$ cat config.mk
export PLATFORM = ihp-sg13g2
export DESIGN_NAME = prog_loader
export DESIGN_NICKNAME = d
export VERILOG_FILES = /design/src/rtl/prog_loader_pkg.sv /design/src/rtl/prog_loader_csum.sv /design/src/rtl/prog_loader.sv
export SDC_FILE = /design/constraint.sdc
export NUM_CORES = 1
export LEC_CHECK = 0
export BUFFER_PORTS_ARGS = -buffer_cell sg13g2_buf_2
export CORE_ASPECT_RATIO = 2
export CORE_MARGIN = 25
export CORE_UTILIZATION = 57
export CTS_CLUSTER_DIAMETER = 60
export DETAILED_ROUTE_END_ITERATION = 6
export HOLD_SLACK_MARGIN = 0.08
export PLACE_DENSITY = 0.81
export SYNTH_ARGS = -nofsm -noshare
export SYNTH_HDL_FRONTEND = slang
export SYNTH_SLANG_ARGS = --single-unit
export TNS_END_PERCENT = 20
$ cat constraint.sdc
create_clock -name clk -period 1.88 [get_ports clk]
set_input_delay 0.376 -clock clk [delete_from_list [all_inputs] [get_ports clk]]
set_output_delay 0.376 -clock clk [all_outputs]
set_load 0.005 [all_outputs]
$ cat src/rtl/prog_loader_pkg.sv
// Shared definitions for the program loader: FSM state encoding and default geometry.
package prog_loader_pkg;

    typedef enum logic [2:0] {
        IDLE   = 3'd0,
        LEN_HI = 3'd1,
        LEN_LO = 3'd2,
        DATA   = 3'd3,
        CSUM   = 3'd4,
        DONE   = 3'd5,
        ERR    = 3'd6
    } state_t;

    localparam logic [7:0] DEF_MAGIC  = 8'hA5;
    localparam int         DEF_ADDR_W = 12;

endpackage

$ cat src/rtl/prog_loader_csum.sv
// Modulo-256 running byte sum used to validate a load frame.
module prog_loader_csum (
    input  logic       clk,
    input  logic       reset,
    input  logic       clear,
    input  logic       add_en,
    input  logic [7:0] din,
    output logic [7:0] sum
);

    always_ff @(posedge clk or posedge reset) begin
        if (reset)
            sum <= 8'h00;
        else if (clear)
            sum <= 8'h00;
        else if (add_en)
            sum <= sum + din;
    end

endmodule

$ cat src/rtl/prog_loader.sv
// Byte-stream program loader: MAGIC, 12-bit length, data bytes, optional checksum.
// Checksum byte and validation are present only when PROG_LOADER_CSUM_EN is defined.
module prog_loader
    import prog_loader_pkg::*;
#(
    parameter logic [7:0] MAGIC  = DEF_MAGIC,
    parameter int         ADDR_W = DEF_ADDR_W
) (
    input  logic              clk,
    input  logic              reset,
    input  logic [7:0]        rx_data,
    input  logic              rx_valid,
    input  logic              start,
    output logic [ADDR_W-1:0] mem_addr,
    output logic [7:0]        mem_wdata,
    output logic              mem_we,
    output logic              cpu_hold,
    output logic              load_done,
    output logic              load_err
);

`ifdef PROG_LOADER_CSUM_EN
    localparam state_t END_ST = CSUM;
`else
    localparam state_t END_ST = DONE;
`endif

    state_t            state, state_n;
    logic [3:0]        len_hi;
    logic [11:0]       remain;
    logic [ADDR_W-1:0] cnt;
    logic [11:0]       length;
    logic              accept;
    logic              wr;
    logic              remain_ld;
    logic              cnt_clr;

    // start always wins over a byte arriving in the same cycle
    assign accept = rx_valid && !start;
    assign length = {len_hi, rx_data};

`ifdef PROG_LOADER_CSUM_EN
    logic       csum_clr;
    logic       csum_add;
    logic [7:0] csum_sum;

    assign csum_clr = (state == IDLE);
    assign csum_add = accept && (state == LEN_HI || state == LEN_LO || state == DATA);

    prog_loader_csum u_csum (
        .clk    (clk),
        .reset  (reset),
        .clear  (csum_clr),
        .add_en (csum_add),
        .din    (rx_data),
        .sum    (csum_sum)
    );
`endif

    always_ff @(posedge clk or posedge reset) begin
        if (reset)
            state <= IDLE;
        else
            state <= state_n;
    end

    always_comb begin
        state_n   = state;
        wr        = 1'b0;
        remain_ld = 1'b0;
        cnt_clr   = 1'b0;
        case (state)
            IDLE: begin
                if (accept && rx_data == MAGIC)
                    state_n = LEN_HI;
            end
            LEN_HI: begin
                if (accept)
                    state_n = (rx_data[7:4] != 4'h0) ? ERR : LEN_LO;
            end
            LEN_LO: begin
                if (accept) begin
                    remain_ld = 1'b1;
                    cnt_clr   = 1'b1;
                    state_n   = (length == 12'd0) ? END_ST : DATA;
                end
            end
            DATA: begin
                if (accept) begin
                    wr = 1'b1;
                    if (remain == 12'd1)
                        state_n = END_ST;
                end
            end
`ifdef PROG_LOADER_CSUM_EN
            CSUM: begin
                if (accept)
                    state_n = (rx_data == csum_sum) ? DONE : ERR;
            end
`endif
            DONE, ERR: begin
                if (start)
                    state_n = IDLE;
            end
            default: state_n = IDLE;
        endcase
        if (start && state != DONE && state != ERR)
            state_n = IDLE;
    end

    // Write stage: the accepted byte appears on the memory port one cycle later
    always_ff @(posedge clk or posedge reset) begin
        if (reset) begin
            len_hi    <= 4'h0;
            remain    <= 12'd0;
            cnt       <= '0;
            mem_addr  <= '0;
            mem_wdata <= 8'h00;
            mem_we    <= 1'b0;
        end else begin
            mem_we <= wr;
            if (state == LEN_HI && accept)
                len_hi <= rx_data[3:0];
            if (remain_ld)
                remain <= length;
            else if (wr)
                remain <= remain - 12'd1;
            if (cnt_clr)
                cnt <= '0;
            else if (wr)
                cnt <= cnt + 1'b1;
            if (wr) begin
                mem_addr  <= cnt;
                mem_wdata <= rx_data;
            end
        end
    end

    assign cpu_hold  = (state != DONE);
    assign load_done = (state == DONE);
    assign load_err  = (state == ERR);

endmodule

==> load_flow_metrics.sql, run 1 <==
INSERT INTO impl_metrics (metric_group, metric, value, unit) VALUES
('setup_path', 'timing.critical_path.required', '1.99', 'ns'),
('routing', 'post_dr_vias_cell', '6.62', ''),
('sta', 'final.period_utilization', '0.799', ''),
('synth', 'netlist_area', '4710', 'µm²'),
('setup_path', 'path_depth', '8', ''),
('cells_and_area', 'layout_common_cells', '52 x sg13g2_dfrbpq_1, 36 x sg13g2_buf_2, 31 x sg13g2_o21ai_1', ''),
('die', 'fp.dieH', '179', 'µm'),
('hold_path', 'worst_hold_path_type', 'in -> reg', ''),
('power', 'sw_frac_of_total', '0.144', ''),
('global_route', 'grt_usage', '0.0646', ''),
('synth', 'synth_compound_gate_area_share', '0.116', ''),
('synth', 'synth_simple_gate_area_share', '0.192', ''),
('die', 'fp-row-count', '33', ''),
('power', 'internal_power', '1.69', 'mW'),
('routing', 'drt_iter0_drc', '209', ''),
('cts', 'cts_hold_repair.buffers', '0', ''),
('cts', 'clock_latency', '0.24', 'ns'),
('cts', 'post-cts-setup-buffers', '0', ''),
('setup_path', 'critical_path.reg2reg.startpoint', 'state[2]$_DFFE_PP0P_', ''),
('synth', 'dominant_combinational_cell_family_by_area_after_synthesis', 'simple AND/OR/NAND/NOR gates', ''),
('routing', 'routed-via-count', '2125', ''),
('synth', 'postSynthRegisterBits', '52', ''),
('cells_and_area', 'drive_above_1_share', '0.171', ''),
('cts', 'clock_buffer_depth', '2', ''),
('synth', 'syn_avg_cell_area', '18.1', 'µm²'),
('cells_and_area', 'fin_nets', '331', ''),
('job', 'max_cap_violations', '0', ''),
('cts', 'clock_tree.root_cell', 'sg13g2_buf_4', ''),
('die', 'initial_core_util', '0.592', ''),
('power', 'peak_supply_drop', '0.00303', 'V'),
('synth', 'post_synth_inst_count', '261', ''),
('synth', 'synth_xor_xnor_area_share', '0.0123', ''),
('power', 'power.density_cell_area', '377', 'nW/µm²'),
('global_route', 'antenna_found_initial', '0', ''),
('setup_path', 'slowest_stage_delay_on_critical_path', '0.24', 'ns'),
('power', 'p_leak', '193', 'nW'),
('setup_path', 'r2r_setup_slack', '0.38', 'ns'),
('sta', 'holdWs', '0.275', 'ns'),
('routing', 'postRouteWirelength', '8.72', 'mm'),
('cells_and_area', 'area_delta_synth_final', '11.2', '%'),
('cells_and_area', 'diodes', '0', ''),
('die', 'num_tap_cells', '0', ''),
('routing', '1st_pass_router_iterations', '4', ''),
('hold_path', 'worstHoldPathCells', '2', ''),
('sta', 'worst_max_slew_pin_slew', '0.351', 'ns'),
('sta', 'count_of_pins_over_their_slew_limit', '0', ''),
('setup_path', 'path_buf_inv', '2', ''),
('setup_path', 'crit_chain', 'nand2b_2, nor2_2, nand2_2, inv_4, buf_1, nand2_1, xor2_1, nor2_1', ''),
('cts', 'cts-resized-gates', '0', ''),
('setup_path', 'reg2reg_to', 'cnt[5]$_DFFE_PP0P_', ''),
('routing', 'postRouteAntennaNets', '0', ''),
('sta', 'fanout_violations', '0', ''),
('sta', 'setup_viol', '0', ''),
('power', 'power.share.sequential', '0.757', ''),
('setup_path', 'worst_path_max_delay_cell', 'sg13g2_dfrbpq_1', ''),
('setup_path', 'worst_r2r_path_depth', '8', ''),
('power', 'net-switching-power', '284', 'µW'),
('cts', 'cts-buffers-inserted', '9', ''),
('sta', 'finalWorstPathRequiredPeriod', '1.50', 'ns'),
('synth', 'post_synth_mux_area_share', '0.100', ''),
('die', 'dieWidth', '114', 'µm'),
('cts', 'cts_tree', 'built', ''),
('setup_path', 'critPathKind', 'reg -> reg', ''),
('place', 'hpwl', '6.95', 'mm'),
('synth', 'yosys.cell_types.count', '31', ''),
('global_route', 'grt_pass1_wl', '14.0', 'mm'),
('sta', 'report.final.hold_viol_count', '0', ''),
('sta', 'slew_headroom', '0.860', ''),
('outcome', 'run_status', 'complete, no violations', ''),
('setup_path', 'critPathLaunchType', 'flip-flop', ''),
('hold_path', 'worstHoldEndpoint', 'state[0]$_DFFE_PP0P_', '');
-- metrics by stage --
step	setup WS [ns]	power (mW)	instances	cell area [µm²]	utilization
6_report	0.379	1.98	321	5240	0.658
5_1_grt	0.228	2.03	321	5240	0.658
2_1_floorplan	0.386	1.55	261	4710	-
3_5_place_dp	0.216	1.57	308	5090	0.639
3_3_place_gp	0.292	1.57	308	5090	0.639
4_1_cts	0.370	1.98	321	5240	0.658
-- worst max-delay path by stage --
| stage | startpoint | to |
|---|---|---|
| global route | state[2]$_DFFE_PP0P_ | cnt[5]$_DFFE_PP0P_ |
| floorplan | reset | cnt[0]$_DFFE_PP0P_ |
| finish | state[2]$_DFFE_PP0P_ | cnt[5]$_DFFE_PP0P_ |
| detailed placement | start | cnt[5]$_DFFE_PP0P_ |
| global placement | start | cnt[5]$_DFFE_PP0P_ |
| CTS | state[2]$_DFFE_PP0P_ | cnt[5]$_DFFE_PP0P_ |
-- sequential cells by signal, summed over array words and instances (netlist names) --
name       cells
mem_we         1
len_hi         4
remain        12
state          3
mem_wdata      8
mem_addr      12
cnt           12
-- layer usage --
metal   wire [µm]  share of wire  global-route usage  vias to the layer above
Metal5          0              0                   0                        -
Metal4        579          0.066             0.00373                        0
Metal3       3200           0.37              0.0814                       61
Metal2       4940           0.57               0.186                      971
Metal1          -              -                   -                     1093
-- synth_stat cells (all sizes together) (5+ instances only) --
cell	n	area (µm²)
dfrbpq	52	2550
o21ai	31	281
mux2	26	472
nand2	21	156
a21oi	20	181
nor2	19	142
buf	12	116
inv	12	70.8
nand3	12	109
nor4	9	131
nand4	7	76.2
nor3	7	70.8
and2	6	54.4
nor2b	5	45.4
-- worst register-to-register path, stage delays in order, from the launching register on --
cell and delay, ns:
sg13g2_dfrbpq_1 0.24, sg13g2_nand2b_2 0.17, sg13g2_nor2_2 0.18, sg13g2_nand2_2 0.21, sg13g2_inv_4 0.08, sg13g2_buf_1 0.21, sg13g2_nand2_1 0.11, sg13g2_xor2_1 0.11
sg13g2_nor2_1 0.06
-- cell families (layout without fill, tap and decap cells) --
logic type / after synthesis / count (layout)
flops: 52 / 52
mux: 26 / 26
compound gates: 58 / 58
buf+inv: 24 / 84
simple gates: 97 / 97
xor+xnor: 4 / 4
-- final cells by class --
class | instances | area, µm² | share of cell area
clock inverter | 4 | 21.8 | 0.00415
multi-input combinational | 185 | 1980 | 0.378
inverter | 12 | 70.8 | 0.0135
clock buffer | 9 | 131 | 0.0249
timing repair buffer | 59 | 494 | 0.0941
sequential | 52 | 2550 | 0.486
-- power groups by stage --
stage | logic [mW] | registers, mW | clock network [mW]
global route | 0.0631 | 1.50 | 0.470
CTS | 0.0567 | 1.50 | 0.428
floorplan | 0.0300 | 1.52 | 0
finish | 0.0566 | 1.50 | 0.423
global placement | 0.0544 | 1.52 | 0
detailed placement | 0.0565 | 1.52 | 0
(Power assumes the default switching activity.)
==> run 2, diff against run 1 <==
Clock period 1.88 ns to 1.4 ns, I/O delays scaled along.
==> load_flow_metrics.sql, run 2 (synthesis gave the netlist of run 1 again) <==
INSERT INTO impl_metrics (metric_group, metric, value, unit) VALUES
('outcome', 'run_status', 'complete, no violations', ''),
('power', 'net-switching-power', '365', 'µW'),
('cts', 'path_clk_slew', '0.05', 'ns'),
('cells_and_area', 'final_common_cell', 'sg13g2_dfrbpq_1', ''),
('die', 'fp-row-count', '33', ''),
('power', 'peak_supply_drop', '0.00375', 'V'),
('cts', 'clock_buffer_depth', '2', ''),
('place', 'hpwl', '6.95', 'mm'),
('power', 'sw_frac_of_total', '0.138', ''),
('sta', 'setup-tns-final', '0', 'ns'),
('sta', 'slew_headroom', '0.871', ''),
('cts', 'clock_latency', '0.23', 'ns'),
('cts', 'cts-buffers-inserted', '9', ''),
('sta', 'achievable-frequency', '792', 'MHz'),
('routing', 'drc_errors', '0', ''),
('cts', 'post-cts-setup-buffers', '0', ''),
('hold_path', 'worstHoldPathCells', '2', ''),
('routing', 'routed_wire_length_per_instance', '26.3', 'µm'),
('routing', 'postRouteWirelength', '8.63', 'mm'),
('cells_and_area', 'drive_above_1_share', '0.195', ''),
('power', 'p_leak', '186', 'nW'),
('global_route', 'maximum_number_of_pins_on_one_net_before_global_route_repair', '9', ''),
('routing', 'routed-via-count', '2098', ''),
('setup_path', 'worst_endpoint_data_arrival_time', '1.37', 'ns'),
('cells_and_area', 'layout_common_cells', '52 x sg13g2_dfrbpq_1, 40 x sg13g2_buf_2, 31 x sg13g2_o21ai_1', ''),
('power', 'power.density_cell_area', '494', 'nW/µm²'),
('cts', 'cts_hold_repair.buffers', '0', ''),
('power', 'power.share.combinational', '0.032', ''),
('global_route', 'grt_overflow_total', '0', ''),
('place', 'gpl_congestion', '0.470', ''),
('hold_path', 'worstHoldEndpoint', 'state[0]$_DFFE_PP0P_', ''),
('global_route', 'gr-usage-metal3', '0.0713', ''),
('sta', 'holdWs', '0.177', 'ns'),
('die', 'initial_core_util', '0.592', ''),
('sta', 'finalWorstPathRequiredPeriod', '1.26', 'ns'),
('sta', 'worst_max_slew_pin_slew', '0.323', 'ns'),
('cts', 'cts_tree', 'built', ''),
('power', 'internal_power', '2.28', 'mW'),
('global_route', 'globalRoutemetal4Util', '0', ''),
('cells_and_area', 'fin_nets', '338', ''),
('die', 'die-area', '20400', 'µm²'),
('routing', 'drt_iter0_drc', '159', ''),
('sta', 'final_skew', '0.00246', 'ns'),
('routing', '1st_pass_router_iterations', '4', ''),
('global_route', 'antenna_found_initial', '0', ''),
('sta', 'report.final.hold_viol_count', '0', ''),
('sta', 'fanout_violations', '0', ''),
('cells_and_area', 'area_delta_synth_final', '13.6', '%'),
('setup_path', 'critPathLaunchType', 'flip-flop', ''),
('job', 'max_cap_violations', '0', ''),
('sta', 'count_of_pins_over_their_slew_limit', '0', ''),
('global_route', 'gr-usage-metal2', '0.189', ''),
('global_route', 'globalRoute.busiestLayer', 'Metal2', ''),
('cts', 'cts-resized-gates', '0', ''),
('power', 'power.share.sequential', '0.760', ''),
('hold_path', 'holdCritStartpoint', 'start', ''),
('power', 'power_frac_clock', '0.208', ''),
('cts', 'tritoncts_num_sinks', '52', ''),
('cells_and_area', 'biggest_registers_after_layout', 'cnt x12, mem_addr x12, remain x12', ''),
('die', 'fp.dieH', '179', 'µm'),
('setup_path', 'crit_fanout', '8', ''),
('routing', 'post_dr_vias_cell', '6.40', ''),
('setup_path', 'reg2reg_to', 'remain[4]$_DFFE_PP0P_', ''),
('global_route', 'via_count_of_the_first_global_routing_pass', '2035', ''),
('sta', 'final.period_utilization', '0.902', ''),
('cts', 'h-tree-depth', '3', ''),
('setup_path', 'critPathKind', 'reg -> reg', ''),
('global_route', 'grt_usage', '0.0616', ''),
('place', 'placement.io_buffers', '35', ''),
('setup_path', 'timing.critical_path.required', '1.51', 'ns'),
('cts', 'clock_tree.root_cell', 'sg13g2_buf_4', ''),
('setup_path', 'r2r_setup_slack', '0.14', 'ns'),
('setup_path', 'critical_path.reg2reg.startpoint', 'state[2]$_DFFE_PP0P_', ''),
('sta', 'setup_viol', '0', ''),
('die', 'ios', '36', ''),
('hold_path', 'worst_hold_path_type', 'in -> reg', ''),
('die', 'dieWidth', '114', 'µm'),
('routing', 'postRouteAntennaNets', '0', ''),
('global_route', 'grt_pass1_wl', '13.5', 'mm'),
('cells_and_area', 'diodes', '0', ''),
('setup_path', 'cp-end-kind', 'flip-flop', ''),
('die', 'core-area', '7960', 'µm²'),
('die', 'num_tap_cells', '0', ''),
('setup_path', 'worst_r2r_path_depth', '6', ''),
('sta', 'grt_setup_unrepaired', 'false', '');
==> run 2: changes by cell type in the layout (fill, tap and decap cells not counted), sizes merged <==
cell / before / now
buf: 68 / 75
==> run 2: cell type report <==
class	count	area, µm²
Clock buffer	9	131
Fill cell	412	2610
Clock inverter	4	21.8
Inverter	12	70.8
Timing Repair Buffer	66	606
Sequential cell	52	2550
Multi-Input combinational cell	185	1980
==> run 2: how the worst max path moves through the flow <==
stage | start | end | slack [ns] | cells past startpoint
after floorplan | reset | cnt[0]$_DFFE_PP0P_ | 0.002 | 1
after global placement | rx_data[5] | state[1]$_DFFE_PP0P_ | 0.12 | 6
after detailed placement | rx_data[5] | state[1]$_DFFE_PP0P_ | 0.08 | 6
after CTS | state[2]$_DFFE_PP0P_ | remain[4]$_DFFE_PP0P_ | 0.14 | 6
after global routing | state[2]$_DFFE_PP0P_ | remain[3]$_DFFE_PP0P_ | 0.05 | 6
final | state[2]$_DFFE_PP0P_ | remain[4]$_DFFE_PP0P_ | 0.14 | 6
==> run 2: per-stage QoR <==
stage	area, µm²	total power [mW]	setup slack, ns	util	cells
4_1_cts	5360	2.66	0.143	0.673	328
3_3_place_gp	5200	2.12	0.118	0.653	315
6_report	5360	2.65	0.137	0.673	328
3_5_place_dp	5200	2.12	0.0815	0.653	315
5_1_grt	5360	2.72	0.0512	0.673	328
2_1_floorplan	4710	2.08	0.00197	-	261
==> run 2: power by group through the flow <==
| stage | Combinational (mW) | Clock, mW | Sequential, mW |
|---|---|---|---|
| final | 0.0855 | 0.550 | 2.01 |
| after global routing | 0.0932 | 0.618 | 2.01 |
| after detailed placement | 0.0847 | 0 | 2.04 |
| after global placement | 0.0826 | 0 | 2.04 |
| after floorplan | 0.0402 | 0 | 2.04 |
| after CTS | 0.0851 | 0.560 | 2.01 |
==> run 2: critical path: stages, from the launching register on <==
cell and delay (ns):
sg13g2_dfrbpq_1 0.24, sg13g2_nand2b_2 0.17, sg13g2_nor2_2 0.08, sg13g2_buf_1 0.20
sg13g2_buf_1 0.20, sg13g2_buf_1 0.16, sg13g2_a22oi_1 0.09
==> run 2: routing by layer <==
metal / up-vias / wire, µm
Metal5: - / 13
Metal4: 3 / 216
Metal3: 40 / 2920
Metal2: 963 / 5480
Metal1: 1092 / -
